`src/rtl/acpi_pass_sched.sv`:
```
// rtl/acpi_pass_sched.sv - two-pass frame sequencer for the ACPI demosaic core
// Drives core soft reset, data-ready and pass select, counts write strobes, guards each pass with a watchdog.
module acpi_pass_sched #(
  parameter int RST_CYC  = 2,
  parameter int WD_W     = 20,
  parameter int WD_LIMIT = 200000,
  parameter int CNT_W    = 15
) (
  input  logic             clk,
  input  logic             rst,
  input  logic             start,
  input  logic             core_finish,
  input  logic             core_finish_rb,
  input  logic             green_valid,
  input  logic             blue_valid,
  input  logic             red_valid,
  output logic             core_rst,
  output logic             bayer_ready,
  output logic             pass_sel,
  output logic             busy,
  output logic             frame_done,
  output logic             timeout_err,
  output logic [CNT_W-1:0] g_wr_cnt,
  output logic [CNT_W-1:0] rb_wr_cnt,
  output logic [2:0]       state
);

  localparam int C_W = (RST_CYC < 1) ? 1 : $clog2(RST_CYC + 1);

  typedef enum logic [2:0] {
    S_IDLE   = 3'd0,
    S_P1_RST = 3'd1,
    S_P1_RUN = 3'd2,
    S_P2_RST = 3'd3,
    S_P2_RUN = 3'd4,
    S_DONE   = 3'd5,
    S_ERR    = 3'd6
  } state_t;

  state_t          cur, nxt;
  logic [C_W-1:0]  c, c_n;
  logic [WD_W-1:0] wd, wd_n;
  logic            clr_cnt;
  logic            any_valid;
  logic            g_inc, rb_inc;

  assign any_valid = green_valid | blue_valid | red_valid;
  assign g_inc     = (cur == S_P1_RUN) && green_valid && (g_wr_cnt != '1);
  assign rb_inc    = (cur == S_P2_RUN) && (blue_valid || red_valid) && (rb_wr_cnt != '1);
  assign state     = cur;

  always_comb begin
    nxt     = cur;
    c_n     = c;
    wd_n    = wd;
    clr_cnt = 1'b0;
    case (cur)
      S_IDLE, S_ERR: begin
        if (start) begin
          nxt     = S_P1_RST;
          c_n     = '0;
          clr_cnt = 1'b1;
        end
      end
      S_P1_RST, S_P2_RST: begin
        if (c == C_W'(RST_CYC)) begin
          nxt  = (cur == S_P1_RST) ? S_P1_RUN : S_P2_RUN;
          wd_n = '0;
        end else begin
          c_n = c + 1'b1;
        end
      end
      S_P1_RUN, S_P2_RUN: begin
        // The finish flag is tested before the watchdog so it wins a same-cycle race.
        if ((cur == S_P1_RUN) ? core_finish : core_finish_rb) begin
          nxt = (cur == S_P1_RUN) ? S_P2_RST : S_DONE;
          c_n = '0;
        end else if (any_valid) begin
          wd_n = '0;
        end else if (wd == WD_W'(WD_LIMIT - 1)) begin
          nxt = S_ERR;
        end else begin
          wd_n = wd + 1'b1;
        end
      end
      S_DONE:  nxt = S_IDLE;
      default: nxt = S_IDLE;
    endcase
  end

  // Outputs are decoded from the next state so they sit in flops aligned with the state register.
  always_ff @(posedge clk or negedge rst) begin
    if (!rst) begin
      cur         <= S_IDLE;
      c           <= '0;
      wd          <= '0;
      g_wr_cnt    <= '0;
      rb_wr_cnt   <= '0;
      core_rst    <= 1'b0;
      bayer_ready <= 1'b0;
      pass_sel    <= 1'b0;
      busy        <= 1'b0;
      frame_done  <= 1'b0;
      timeout_err <= 1'b0;
    end else begin
      cur <= nxt;
      c   <= c_n;
      wd  <= wd_n;
      if (clr_cnt) begin
        g_wr_cnt  <= '0;
        rb_wr_cnt <= '0;
      end else begin
        if (g_inc)  g_wr_cnt  <= g_wr_cnt + 1'b1;
        if (rb_inc) rb_wr_cnt <= rb_wr_cnt + 1'b1;
      end
      core_rst    <= (((nxt == S_P1_RST) || (nxt == S_P2_RST)) && (c_n < C_W'(RST_CYC)))
                     || (nxt == S_ERR);
      bayer_ready <= (nxt == S_P1_RUN) || (nxt == S_P2_RUN);
      pass_sel    <= (nxt == S_P2_RST) || (nxt == S_P2_RUN) || (nxt == S_DONE);
      busy        <= (nxt != S_IDLE) && (nxt != S_ERR);
      frame_done  <= (nxt == S_DONE);
      timeout_err <= (nxt == S_ERR);
    end
  end

endmodule

```
`config.mk`:
```
export PLATFORM = asap7
export DESIGN_NAME = acpi_pass_sched
export DESIGN_NICKNAME = d
export VERILOG_FILES = /design/src/rtl/acpi_pass_sched.sv
export SDC_FILE = /design/constraint.sdc
export NUM_CORES = 1
export LEC_CHECK = 0
export BUFFER_PORTS_ARGS = -buffer_cell BUFx3_ASAP7_75t_R
export CAP_MARGIN = 10
export CORE_MARGIN = 0.75
export CORE_UTILIZATION = 58
export CORNER = TC
export CTS_CLUSTER_DIAMETER = 10
export DETAILED_ROUTE_END_ITERATION = 12
export GPL_TIMING_DRIVEN = 0
export PLACE_DENSITY = 0.9
export RECOVER_POWER = 25
export SETUP_SLACK_MARGIN = 50.0
export SYNTH_ARGS = -nofsm -noshare
export SYNTH_HDL_FRONTEND = slang
export SYNTH_SLANG_ARGS = --single-unit
```
`constraint.sdc`:
```
# times in ps, capacitances in fF
create_clock -name clk -period 455 [get_ports clk]
set_clock_uncertainty 20 [all_clocks]
set_input_delay 45.5 -clock clk [delete_from_list [all_inputs] [get_ports clk]]
set_output_delay 45.5 -clock clk [all_outputs]
set_load 2 [all_outputs]
```
Yosys cells after proc, flatten, opt, wreduce, memory -nomap -nowiden
Index checks and enable logic that the tools add are counted.

Register bits: 61. Word-level logic and storage cells: 82. Output and inout port bits: 39. Input bits: 8.

Bitwise gates (word level): 2. Order comparisons: 1. Equal/unequal tests: 19. Reductions and logical operators: 21. Mux-type cells: 24. $add $sub $neg: 4.

Operators with widths (number): 2-to-1 mux 20 bit (4); 2-to-1 mux 15 bit (4); case mux 20 bit (2 select lines) (1); adder 15 x 1 -> 15 bit (second input constant) (2); != test 15 bit (second input constant) (2); 2-to-1 mux 3 bit (7); adder 20 x 1 -> 20 bit (second input constant) (1); equality test 20 x 18 -> 1 bit (second input constant) (1); equality test 3 bit (second input constant) (5); equality test 3 x 2 -> 1 bit (second input constant) (4); case mux 3 bit (3 select lines) (1); equality test 3 x 1 -> 1 bit (second input constant) (2); logical AND 1 bit (6); logical OR 1 bit (6); 2-to-1 mux 2 bit (3); != test 3 bit (second input constant) (2); case mux 2 bit (3 select lines) (1); nonzero test 2 bit (3); OR reduction 2 bit (3); != test 2 bit (second input constant) (2); AND reduction 4 bit (1); logical NOT 3 bit (1); 2-to-1 mux 1 bit (3); nonzero test 3 bit (1); 4 further kinds (5).

Longest topological paths before layout
Gate-level depths: netlist of run 1.

Depth after elaboration: 9. Depth in mapped cells: 9. Mapped depth without buffers: 7.

Least setup slack after synthesis of run 1
No wires, ideal clock.

Path type: register to register. Start point: reg wd[0]. End point: reg wd[19]. Library setup time: 28.4 ps. Cell stages (with the launch flop): 7. Setup slack: 93.7 ps. Path buffers: 1. Clock period less this slack: 361.3 ps. Arrival: 313.0 ps. Data required time: 406.6 ps. Path through: DFFASRHQNx1 OR4x1 OR5x1 BUFx6f OR4x2 OR3x1 OAI22x1.

Word-level cells in the longest chain between the ends: 5. Elaborated cells on any way between the ends: 8. Classes of those cells: add/sub (1); eq/ne (2); mux (4); reduce/logical (1).

RTL lines: start: declaration (line 42) `logic [WD_W-1:0] wd, wd_n;`; start signal: assignment (line 108) `wd <= wd_n;`; adder 20 x 1 -> 20 bit (line 83) `wd_n = wd + 1'b1;`; 2-to-1 mux 20 bit (line 80) `end else if (wd == WD_W'(WD_LIMIT - 1)) begin`; 2-to-1 mux 20 bit (line 78) `end else if (any_valid) begin`; 2-to-1 mux 20 bit (line 75) `if ((cur == S_P1_RUN) ? core_finish : core_finish_rb) begin`; case mux 20 bit (2 select lines) (line 57) `case (cur)`.

Several ways; a longest one is shown, not always the timed one. The select of a mux whose other input is x is not followed. A chain may end at the register's enable or synchronous reset.

Worst setup path after layout of run 1
Start point: reg cur[0] (netlist: state[0]). End point: reg wd[8].

Word-level cells in the longest chain between the ends: 4. Elaborated cells on any way between the ends: 13. Classes of those cells: eq/ne (7); mux (2); reduce/logical (4).

RTL lines: start: declaration (line 40) `state_t cur, nxt;`; start signal: assignment (line 106) `cur <= nxt;`; equality test 3 bit, or another cell as far along (line 57); OR reduction 2 bit / 2-to-1 mux 1 bit (equally long branches) (line 57, 75); != test 3 bit (no line), or another cell as far along; AND reduction 4 bit (no line).

Several ways; a longest one is shown, not always the timed one.

==> run summary, run 1 <==
post-CTS setup buffers: 0
Fillers: 473
Min-Delay Path Depth: 3
DIE AREA: 128 um^2
DP Area: 64.4 um^2
largest net degree at the start of global routing: 62
gr ovfl total: 0
Worst path max stage delay: 76 ps
Hold/Removal Path Class: input pin to flip-flop
Pre-Repair DR Iteration Count: 2
Hold Path End: g_wr_cnt[14]
Critical-path top delay cell: DFFASRHQNx1
Pins Over Slew Limit: 0
Worst-Skew Late Latency: 64 ps
H-tree depth: 3
worst r2r src: state[0]
Post-DP HPWL: 768 um
Cell Pwr Density: 10,000 nW/um^2
Vias: 4,130
clk buf depth: 2
Post-Syn Instances: 403
RePlAce Congestion: 0.546
Worst Path Arrival: 408 ps
Final Cycle Share: 84.7%
CTS Sinks: 61
core area: 95.0 um^2
Initial DRC Count: 74
FF-to-FF setup slack: 70 ps
Crit Path Max Fanout: 10
final setup violation count: 0
Area Growth Syn to Fin: 18.8%
Syn Area/Cell: 0.138 um^2
Synth Cell Area: 55.7 um^2
die height: 11.3 um
ant diodes: 0
commonest cells after routing, fill and taps aside: INVx1, DFFASRHQNx1, TIEHIx1
Die W: 11.3 um
RSZ-0062 raised after global routing: false
setup TNS: 0 ps
Reg-to-Reg End: wd[8]
CP Data Required Time: 478 ps
CTS tree: built
Max-slew headroom: 14.0%
CP Launch Type: flip-flop
worst vdd rail ir drop: 3.77 mV
final std cells w/o fill: 600
gr usage total: 10.7%
most common cell after layout, fill and taps aside: INVx1
fin crit period: 385 ps
final wirelength: 1050 um
critical path type: flip-flop to flip-flop
Syn. warnings: 1
share of the yosys chip area belonging to registers: 41.6%
Tot Pwr: 0.661 mW
Critical Path, Cell by Cell: BUFx3 -> OA211x2 -> AO221x1 -> XNOR2x1 -> OR3x1 -> BUFx6f -> AOI221x1
final non-filler cell area: 66.1 um^2
Max Fclk: 2590 MHz
row count: 36
fraction of layout cells with a size suffix above 1: 31.3%
Hold Startpoint: start
Seq cells post-synth: 61
I/O pins: 47
Lkg Pwr: 49.9 nW
Vias/cell: 6.88
reg2reg path depth: 7
CTS root buf: BUFx2
number of global-route vias before repair: 3,867
Routed Antenna Nets: 0
CTS buffer count: 9
starting density of the core: 58.6%
residual DRC count: 0
post-layout net count: 531
Clock transition at path regs: 34 ps
wire per inst: 1.75 um
status: completed
endpoints failing hold: 0
buffers added on ports: 46
max-cap check violation count: 0
library cells used by synthesis: 38
global-route wire length before repair: 1760 um
Slew @ Worst Pin: 275 ps
Inst Count DP: 581
nature of the critical path endpoint: flip-flop
==> final cells by class <==
class	count	area (um^2)	area share, %
Multi-Input combinational cell	257	28.0	42.3
Sequential cell	61	23.1	35.0
Timing Repair Buffer	49	4.23	6.40
Inverter	68	3.09	4.68
Tie cell	61	2.67	4.04
Tap cell	72	2.10	3.18
Buffer	16	1.41	2.14
Clock buffer	12	1.14	1.72
Clock inverter	4	0.350	0.529
==> critical path: cells and delay by family, from the launching register on <==
family / cells / cell delay [ps]
compound gates: 3 / 104
flops: 1 / 76
buf+inv: 2 / 65
simple gates: 1 / 50
xor+xnor: 1 / 46
==> synth_stat cells <==
cell | instances | area share (%)
AND2x2 | 26 | 4.1
AND3x1 | 23 | 3.6
AND4x1 | 9 | 1.7
AND5x1 | 3 | 0.63
AO211x2 | 1 | 0.42
AO21x1 | 18 | 2.8
AO221x1 | 1 | 0.26
AO31x2 | 1 | 0.42
AO32x1 | 5 | 1.0
AOI211x1 | 5 | 1.6
AOI21x1 | 6 | 1.3
AOI221x1 | 7 | 2.6
BUFx2 | 11 | 1.4
BUFx3 | 2 | 0.31
BUFx6f | 3 | 0.79
DFFASRHQNx1 | 61 | 42
INVx1 | 64 | 5.0
INVx2 | 2 | 0.21
INVx4 | 2 | 0.31
NAND2x1 | 7 | 1.1
NAND2x2 | 1 | 0.26
NAND3x1 | 1 | 0.29
NOR2x1 | 17 | 2.7
NOR3x1 | 3 | 0.86
OA211x2 | 6 | 1.3
OA21x2 | 14 | 2.6
OA31x2 | 3 | 1.2
OAI21x1 | 17 | 3.6
OAI22x1 | 5 | 1.3
OR2x2 | 13 | 2.0
OR3x1 | 31 | 4.9
OR4x1 | 12 | 2.2
OR4x2 | 2 | 0.42
OR5x1 | 6 | 1.3
TIEHIx1 | 1 | 0.079
XNOR2x1 | 1 | 0.31
XNOR2x2 | 12 | 3.5
XOR2x2 | 1 | 0.29
==> through the flow <==
stage / hold WS, ps / util (%) / setup WS [ps]
final: 5.67 / 69.6 / 69.6
after CTS: 4.91 / 69.6 / 73.5
after floorplan: 4.34 / - / 93.7
after global routing: 1.92 / 69.6 / 56.9
after global placement: 40.9 / 67.8 / 84.4
after detailed placement: 41.1 / 67.8 / 79.9
==> kinds of logic (layout without fill, tap and decap cells) <==
kind of cell           count (synthesis)  in the layout  share of synthesized area, %
AO/OA/AOI/OAI                         89             89                          20.3
buffers and inverters                 84            149                          8.10
other                                  1             61                        0.0786
flip-flops                            61             61                          41.6
AND/OR/NAND/NOR                      154            154                          26.0
XOR/XNOR                              14             14                          4.06
==> timing repair <==
item / 4_1_cts / 5_1_grt
gates resized for setup: 0 / 0
hold endpoints to repair: 62 / 0
hold buffers: 3 / 0
==> worst max path at each step <==
| stage | from | endpoint |
|---|---|---|
| 3_3_place_gp | wd[0] | wd[17] |
| 4_1_cts | state[0] | wd[8] |
| 6_report | state[0] | wd[8] |
| 5_1_grt | state[2] | wd[13] |
| 2_1_floorplan | wd[0] | wd[19] |
| 3_5_place_dp | wd[0] | wd[17] |
==> per-layer routing <==
layer / up-vias / wire length (um) / GRT usage (%)
M2: 2240 / 361 / 23.9
M7: - / 0 / 0
M4: 33 / 109 / 2.49
M3: 284 / 548 / 22.5
M5: 2 / 28 / 3.29
M6: 0 / 0 / 0
M1: 1571 / - / -
==> state kept, by name, summed over array words and instances, names as in the netlist, 2 cells and up <==
register and cells:
c 2, rb_wr_cnt 15, state 3, wd 20, g_wr_cnt 15
==> power breakdown <==
part           switching (mW)  internal (mW)  leakage (nW)
Clock                  0.0623         0.0447          1.71
Combinational           0.207          0.161          39.1
Sequential             0.0332          0.153          9.07
(Power assumes the default switching activity.)
==> inputs of run 2 (changes only) <==
==> constraint.sdc (replaced) <==
# times in ps, capacitances in fF
create_clock -name clk -period 370 [get_ports clk]
set_clock_uncertainty 20 [all_clocks]
set_input_delay 37 -clock clk [delete_from_list [all_inputs] [get_ports clk]]
set_output_delay 37 -clock clk [all_outputs]
set_load 2 [all_outputs]
==> run summary, run 2 (synthesis results as in run 1) <==
Tot Pwr: 0.945 mW (was 0.661 mW)
buffers added on ports: 46 (unchanged)
Die W: 11.3 um (unchanged)
Pins Over Slew Limit: 0 (unchanged)
critical path type: flip-flop to flip-flop (unchanged)
Fillers: 384 (was 473)
Cell Pwr Density: 13,000 nW/um^2 (was 10,000 nW/um^2)
gr ovfl total: 0 (unchanged)
Slew @ Worst Pin: 273 ps (was 275 ps)
FF+latch area: 23.1 um^2 (unchanged)
max-cap check violation count: 0 (unchanged)
residual DRC count: 0 (unchanged)
worst r2r src: state[2] (was state[0])
Hold/Removal Path Class: input pin to flip-flop (unchanged)
status: completed (unchanged)
most common cell after layout, fill and taps aside: BUFx3 (was INVx1)
Area Growth Syn to Fin: 31.1% (was 18.8%)
clk buf depth: 2 (unchanged)
final non-filler cell area: 72.9 um^2 (was 66.1 um^2)
Min-Delay Path Depth: 4 (was 3)
gr usage total: 12.0% (was 10.7%)
DIE AREA: 128 um^2 (unchanged)
Initial DRC Count: 82 (was 74)
Pre-Repair DR Iteration Count: 4 (was 2)
starting density of the core: 58.6% (unchanged)
Lkg Pwr: 63.5 nW (was 49.9 nW)
commonest cells after routing, fill and taps aside: BUFx3, INVx1, DFFASRHQNx1, TIEHIx1, OR3x1 (was INVx1, DFFASRHQNx1, TIEHIx1)
CTS tree: built (unchanged)
Worst-Skew Late Latency: 66 ps (was 64 ps)
setup TNS: 0 ps (unchanged)
reg2reg path depth: 7 (unchanged)
Reg-to-Reg End: wd[11] (was wd[8])
CP Launch Type: flip-flop (unchanged)
WHS: 11.1 ps (was 5.67 ps)
row count: 36 (unchanged)
Max Fclk: 2870 MHz (was 2590 MHz)
Vias: 4,714 (was 4,130)
Final WS setup: 22.0 ps (was 69.6 ps)
RePlAce Congestion: 0.538 (was 0.546)
number of global-route vias before repair: 4,225 (was 3,867)
Crit Path Max Fanout: 10 (unchanged)
Critical Path, Cell by Cell: BUFx6f -> XNOR2x2 -> OR4x1 -> BUFx3 -> OR3x1 -> BUFx6f -> AOI221x1 (was BUFx3 -> OA211x2 -> AO221x1 -> XNOR2x1 -> OR3x1 -> BUFx6f -> AOI221x1)
RSZ-0062 raised after global routing: true (was false)
Hold Path End: g_wr_cnt[14] (unchanged)
global-route wire length before repair: 1970 um (was 1760 um)
worst vdd rail ir drop: 4.69 mV (was 3.77 mV)
core area: 95.0 um^2 (unchanged)
Critical-path top delay cell: DFFASRHQNx1 (unchanged)
final setup violation count: 0 (unchanged)
Post-DP HPWL: 760 um (was 768 um)
die height: 11.3 um (unchanged)
Vias/cell: 7.09 (was 6.88)
endpoints failing hold: 0 (unchanged)
Max-slew headroom: 14.8% (was 14.0%)
footprint of the multi-input gates: 28.5 um^2 (was 28.0 um^2)
final wirelength: 1300 um (was 1050 um)
post-layout net count: 597 (was 531)
H-tree depth: 3 (unchanged)
CTS Sinks: 61 (unchanged)
dpl ws: -10.1 ps (was 79.9 ps)
Worst path max stage delay: 81 ps (was 76 ps)
Crit path top cell by count: BUFx6f
DP Area: 64.6 um^2 (was 64.4 um^2)
Worst Path Arrival: 371 ps (was 408 ps)
fin crit period: 348 ps (was 385 ps)
CTS root buf: BUFx2 (unchanged)
fraction of layout cells with a size suffix above 1: 40.3% (was 31.3%)
I/O pins: 47 (unchanged)
wire per inst: 1.96 um (was 1.75 um)
FF-to-FF setup slack: 22 ps (was 70 ps)
Hold Startpoint: start (unchanged)
ant diodes: 0 (unchanged)
Largest Register: wd (unchanged)
Final Cycle Share: 94.1% (was 84.7%)
CTS buffer count: 9 (unchanged)
Routed Antenna Nets: 0 (unchanged)
nature of the critical path endpoint: flip-flop (unchanged)
top flop regs: wd: 20 flops, g_wr_cnt: 15 flops, rb_wr_cnt: 15 flops (unchanged)
CP Data Required Time: 393 ps (was 478 ps)
Clock transition at path regs: 35 ps (was 34 ps)
max FFs per register: 20 (unchanged)
largest net degree at the start of global routing: 59 (was 62)
==> run 2: cell count changes in the layout (fill, tap and decap cells not counted), moves of 3 or more <==
cell	delta
AND2x4	+3
AND3x1	-3
NOR2x1	-4
AND2x2	-3
AND3x2	+3
NOR2x2	+4
BUFx6f	+10
BUFx2	-3
BUFx3	+59
==> run 2: worst max-delay path, delay by kind of cell, from the launching register on <==
| family | cells | cell delay [ps] |
|---|---|---|
| buffers and inverters | 3 | 84 |
| AO/OA/AOI/OAI | 1 | 19 |
| AND/OR/NAND/NOR | 2 | 77 |
| flip-flops | 1 | 81 |
| XOR/XNOR | 1 | 39 |
==> run 2: through the flow <==
step / std cells / utilization (%)
5_1_grt: 665 / 76.8
4_1_cts: 652 / 75.3
3_3_place_gp: 581 / 68.0
3_5_place_dp: 581 / 68.0
2_1_floorplan: 463 / -
6_report: 665 / 76.8
==> run 2: where the power goes <==
part           total, mW  switching, mW  internal, mW
Clock              0.124         0.0738        0.0506
Combinational      0.603          0.307         0.296
Sequential         0.218         0.0302         0.188
==> run 2: routing by layer <==
metal / vias up / routed length, um / share of wire [%] / GRT usage (%)
M1: 1702 / - / - / -
M2: 2549 / 396 / 30 / 26.1
M3: 421 / 710 / 55 / 26.7
M4: 42 / 167 / 13 / 2.65
M5: 0 / 27 / 2.1 / 2.89
M6: 0 / 0 / 0 / 0
M7: - / 0 / 0 / 0
==> run 2: what timing repair did <==
item                                    CTS  global route
hold buffers                              7             0
resized for setup                        20             6
endpoints found under the hold margin    65             0
gates cloned                              1             0
setup buffers                            48            13
pin swaps                                32            17
endpoints found under the setup margin   51            48
==> run 2: area by class of cell <==
cell class,instances,area share (%)
tap,72,2.88
clock buffer,12,1.52
timing repair buffer,115,14.1
tie,61,3.66
inverter,68,4.30
buffer,16,2.40
clock inverter,3,0.320
sequential,61,31.7
multi-input combinational,257,39.1
==> run 2: how the worst max path moves through the flow <==
stage	from	endpoint
floorplan	wd[0]	wd[19]
finish	state[2]	wd[11]
CTS	wd[3]	wd[19]
detailed placement	state[0]	wd[19]
global route	state[2]	wd[11]
global placement	state[0]	wd[19]
==> inputs of run 3 (changes only) <==
--- a/config.mk
+++ b/config.mk
@@ -7,6 +7,7 @@
 export LEC_CHECK = 0
 export BUFFER_PORTS_ARGS = -buffer_cell BUFx3_ASAP7_75t_R
 export CAP_MARGIN = 10
+export CORE_ASPECT_RATIO = 1.75
 export CORE_MARGIN = 0.75
 export CORE_UTILIZATION = 58
 export CORNER = TC
==> constraint.sdc (replaced) <==
# times in ps, capacitances in fF
create_clock -name clk -period 370 [get_ports clk]
set_clock_uncertainty 20 [all_clocks]
set_input_delay 74 -clock clk [delete_from_list [all_inputs] [get_ports clk]]
set_output_delay 74 -clock clk [all_outputs]
set_load 2 [all_outputs]
==> run summary, run 3 (synthesis results as in run 1) <==
Worst-Skew Late Latency: 62 ps (was 66 ps)
Final Cycle Share: 95.7% (was 94.1%)
Max-slew headroom: 8.70% (was 14.8%)
gr ovfl total: 0 (unchanged)
clk buf depth: 2 (unchanged)
hold buffer count at cts: 0 (was 7)
nature of the critical path endpoint: flip-flop (unchanged)
footprint of the multi-input gates: 28.5 um^2 (about the same)
starting density of the core: 59.3% (was 58.6%)
fraction of layout cells with a size suffix above 1: 40.3% (about the same)
CTS tree: built (unchanged)
critical path type: flip-flop to flip-flop (unchanged)
post-layout net count: 600 (was 597)
buffers added on ports: 46 (unchanged)
DIE AREA: 129 um^2 (was 128 um^2)
Crit Path Max Fanout: 7 (was 10)
CTS root buf: BUFx4 (was BUFx2)
Slew @ Worst Pin: 292 ps (was 273 ps)
top flop regs: wd: 20 flops, g_wr_cnt: 15 flops, rb_wr_cnt: 15 flops (unchanged)
Area Growth Syn to Fin: 33.6% (was 31.1%)
Vias/cell: 7.13 (was 7.09)
gr usage total: 12.6% (was 12.0%)
Die W: 8.90 um (was 11.3 um)
CTS Sinks: 61 (unchanged)
Max Fclk: 2820 MHz (was 2870 MHz)
Cell Pwr Density: 13,400 nW/um^2 (was 13,000 nW/um^2)
commonest cells after routing, fill and taps aside: BUFx3, INVx1, DFFASRHQNx1, TIEHIx1, OR3x1 (unchanged)
ant diodes: 0 (unchanged)
wire per inst: 2.14 um (was 1.96 um)
Lkg Pwr: 65.2 nW (was 63.5 nW)
Initial DRC Count: 85 (was 82)
Post-DP HPWL: 844 um (was 760 um)
dpl ws: -14.1 ps (was -10.1 ps)
Worst Path Arrival: 375 ps (was 371 ps)
final wirelength: 1480 um (was 1300 um)
RePlAce Congestion: 0.586 (was 0.538)
FF+latch area: 23.1 um^2 (unchanged)
largest net degree at the start of global routing: 62 (was 59)
worst vdd rail ir drop: 4.36 mV (was 4.69 mV)
WHS: 11.8 ps (was 11.1 ps)
fin crit period: 354 ps (was 348 ps)
CP Data Required Time: 391 ps (was 393 ps)
reg2reg path depth: 7 (unchanged)
Pre-Repair DR Iteration Count: 4 (unchanged)
RSZ-0062 raised after global routing: true (unchanged)
row count: 47 (was 36)
final setup violation count: 0 (unchanged)
I/O pins: 47 (unchanged)
Min-Delay Path Depth: 2 (was 4)
final core utilization: 79.2% (was 76.8%)
CP Launch Type: flip-flop (unchanged)
global-route wire length before repair: 2050 um (was 1970 um)
Routed Antenna Nets: 0 (unchanged)
Pins Over Slew Limit: 0 (unchanged)
core area: 93.9 um^2 (was 95.0 um^2)
Tot Pwr: 1.00 mW (was 0.945 mW)
Vias: 4,915 (was 4,714)
endpoints failing hold: 0 (unchanged)
max-cap check violation count: 0 (unchanged)
CTS buffer count: 9 (unchanged)
Fillers: 348 (was 384)
max FFs per register: 20 (unchanged)
number of global-route vias before repair: 4,399 (was 4,225)
Hold/Removal Path Class: input pin to flip-flop (unchanged)
die height: 14.5 um (was 11.3 um)
status: completed (unchanged)
Largest Register: wd (unchanged)
Clock transition at path regs: 20 ps (was 35 ps)
Final WS setup: 15.9 ps (was 22.0 ps)
H-tree depth: 3 (unchanged)
most common cell after layout, fill and taps aside: BUFx3 (unchanged)
residual DRC count: 0 (unchanged)
run 3: changes by cell type in the layout (fill, tap and decap cells not counted), sizes merged:
cell	delta
INV	-3
BUF	+5
run 3: critical path: stages, from the launching register on:
cell and delay, ps:
DFFASRHQNx1 77, INVx2 27, OA211x2 50, OR3x1 37, AO31x2 29, OR3x1 44, BUFx6f 28, AOI221x1 18
run 3: cell type report:
class / instances / area share [%]
multi-input cells: 257 / 38.3
flip-flops and latches: 61 / 31.1
repair buffers: 118 / 14.4
inverters: 68 / 4.18
well taps: 94 / 3.69
tie cells: 61 / 3.59
clock buffers: 14 / 2.35
plain buffers: 16 / 2.35
run 3: path summary, 6_finish.rpt:
path	from	endpoint	slack [ps]
worst max-delay path	state[2]	wd[14]	16
worst min-delay path	core_finish_rb	frame_done	12
worst max register to register	state[2]	wd[14]	16
worst min register to register	g_wr_cnt[14]	g_wr_cnt[14]	45
max in group asynchronous	rst	wd[14]	221
min in group asynchronous	rst	rb_wr_cnt[10]	37
run 3: repair_timing:
item,in CTS,in global routing
resized for setup,18,10
setup buffers,47,23
endpoints found under the setup margin,50,44
pin swaps,29,23
cloned,1,1
run 3: through the flow:
| step | cells | setup TNS [ps] | area, um^2 |
|---|---|---|---|
| 2_1_floorplan | 463 | 0 | 58.5 |
| 3_3_place_gp | 603 | -105 | 65.2 |
| 3_5_place_dp | 603 | -140 | 65.2 |
| 4_1_cts | 665 | 0 | 72.0 |
| 5_1_grt | 689 | 0 | 74.3 |
| 6_report | 689 | 0 | 74.3 |
run 3: where the power goes:
part | switching, mW | total [mW] | internal [mW]
logic | 0.322 | 0.625 | 0.303
registers | 0.0301 | 0.219 | 0.189
clock network | 0.0688 | 0.155 | 0.0867
run 3: metal layers:
metal | track usage (%) | wire length (um) | vias up
M7 | 0 | 0 | -
M6 | 0 | 0 | 0
M5 | 4.93 | 59 | 0
M4 | 2.99 | 163 | 74
M3 | 30.6 | 876 | 487
M2 | 21.8 | 377 | 2646
M1 | - | - | 1708
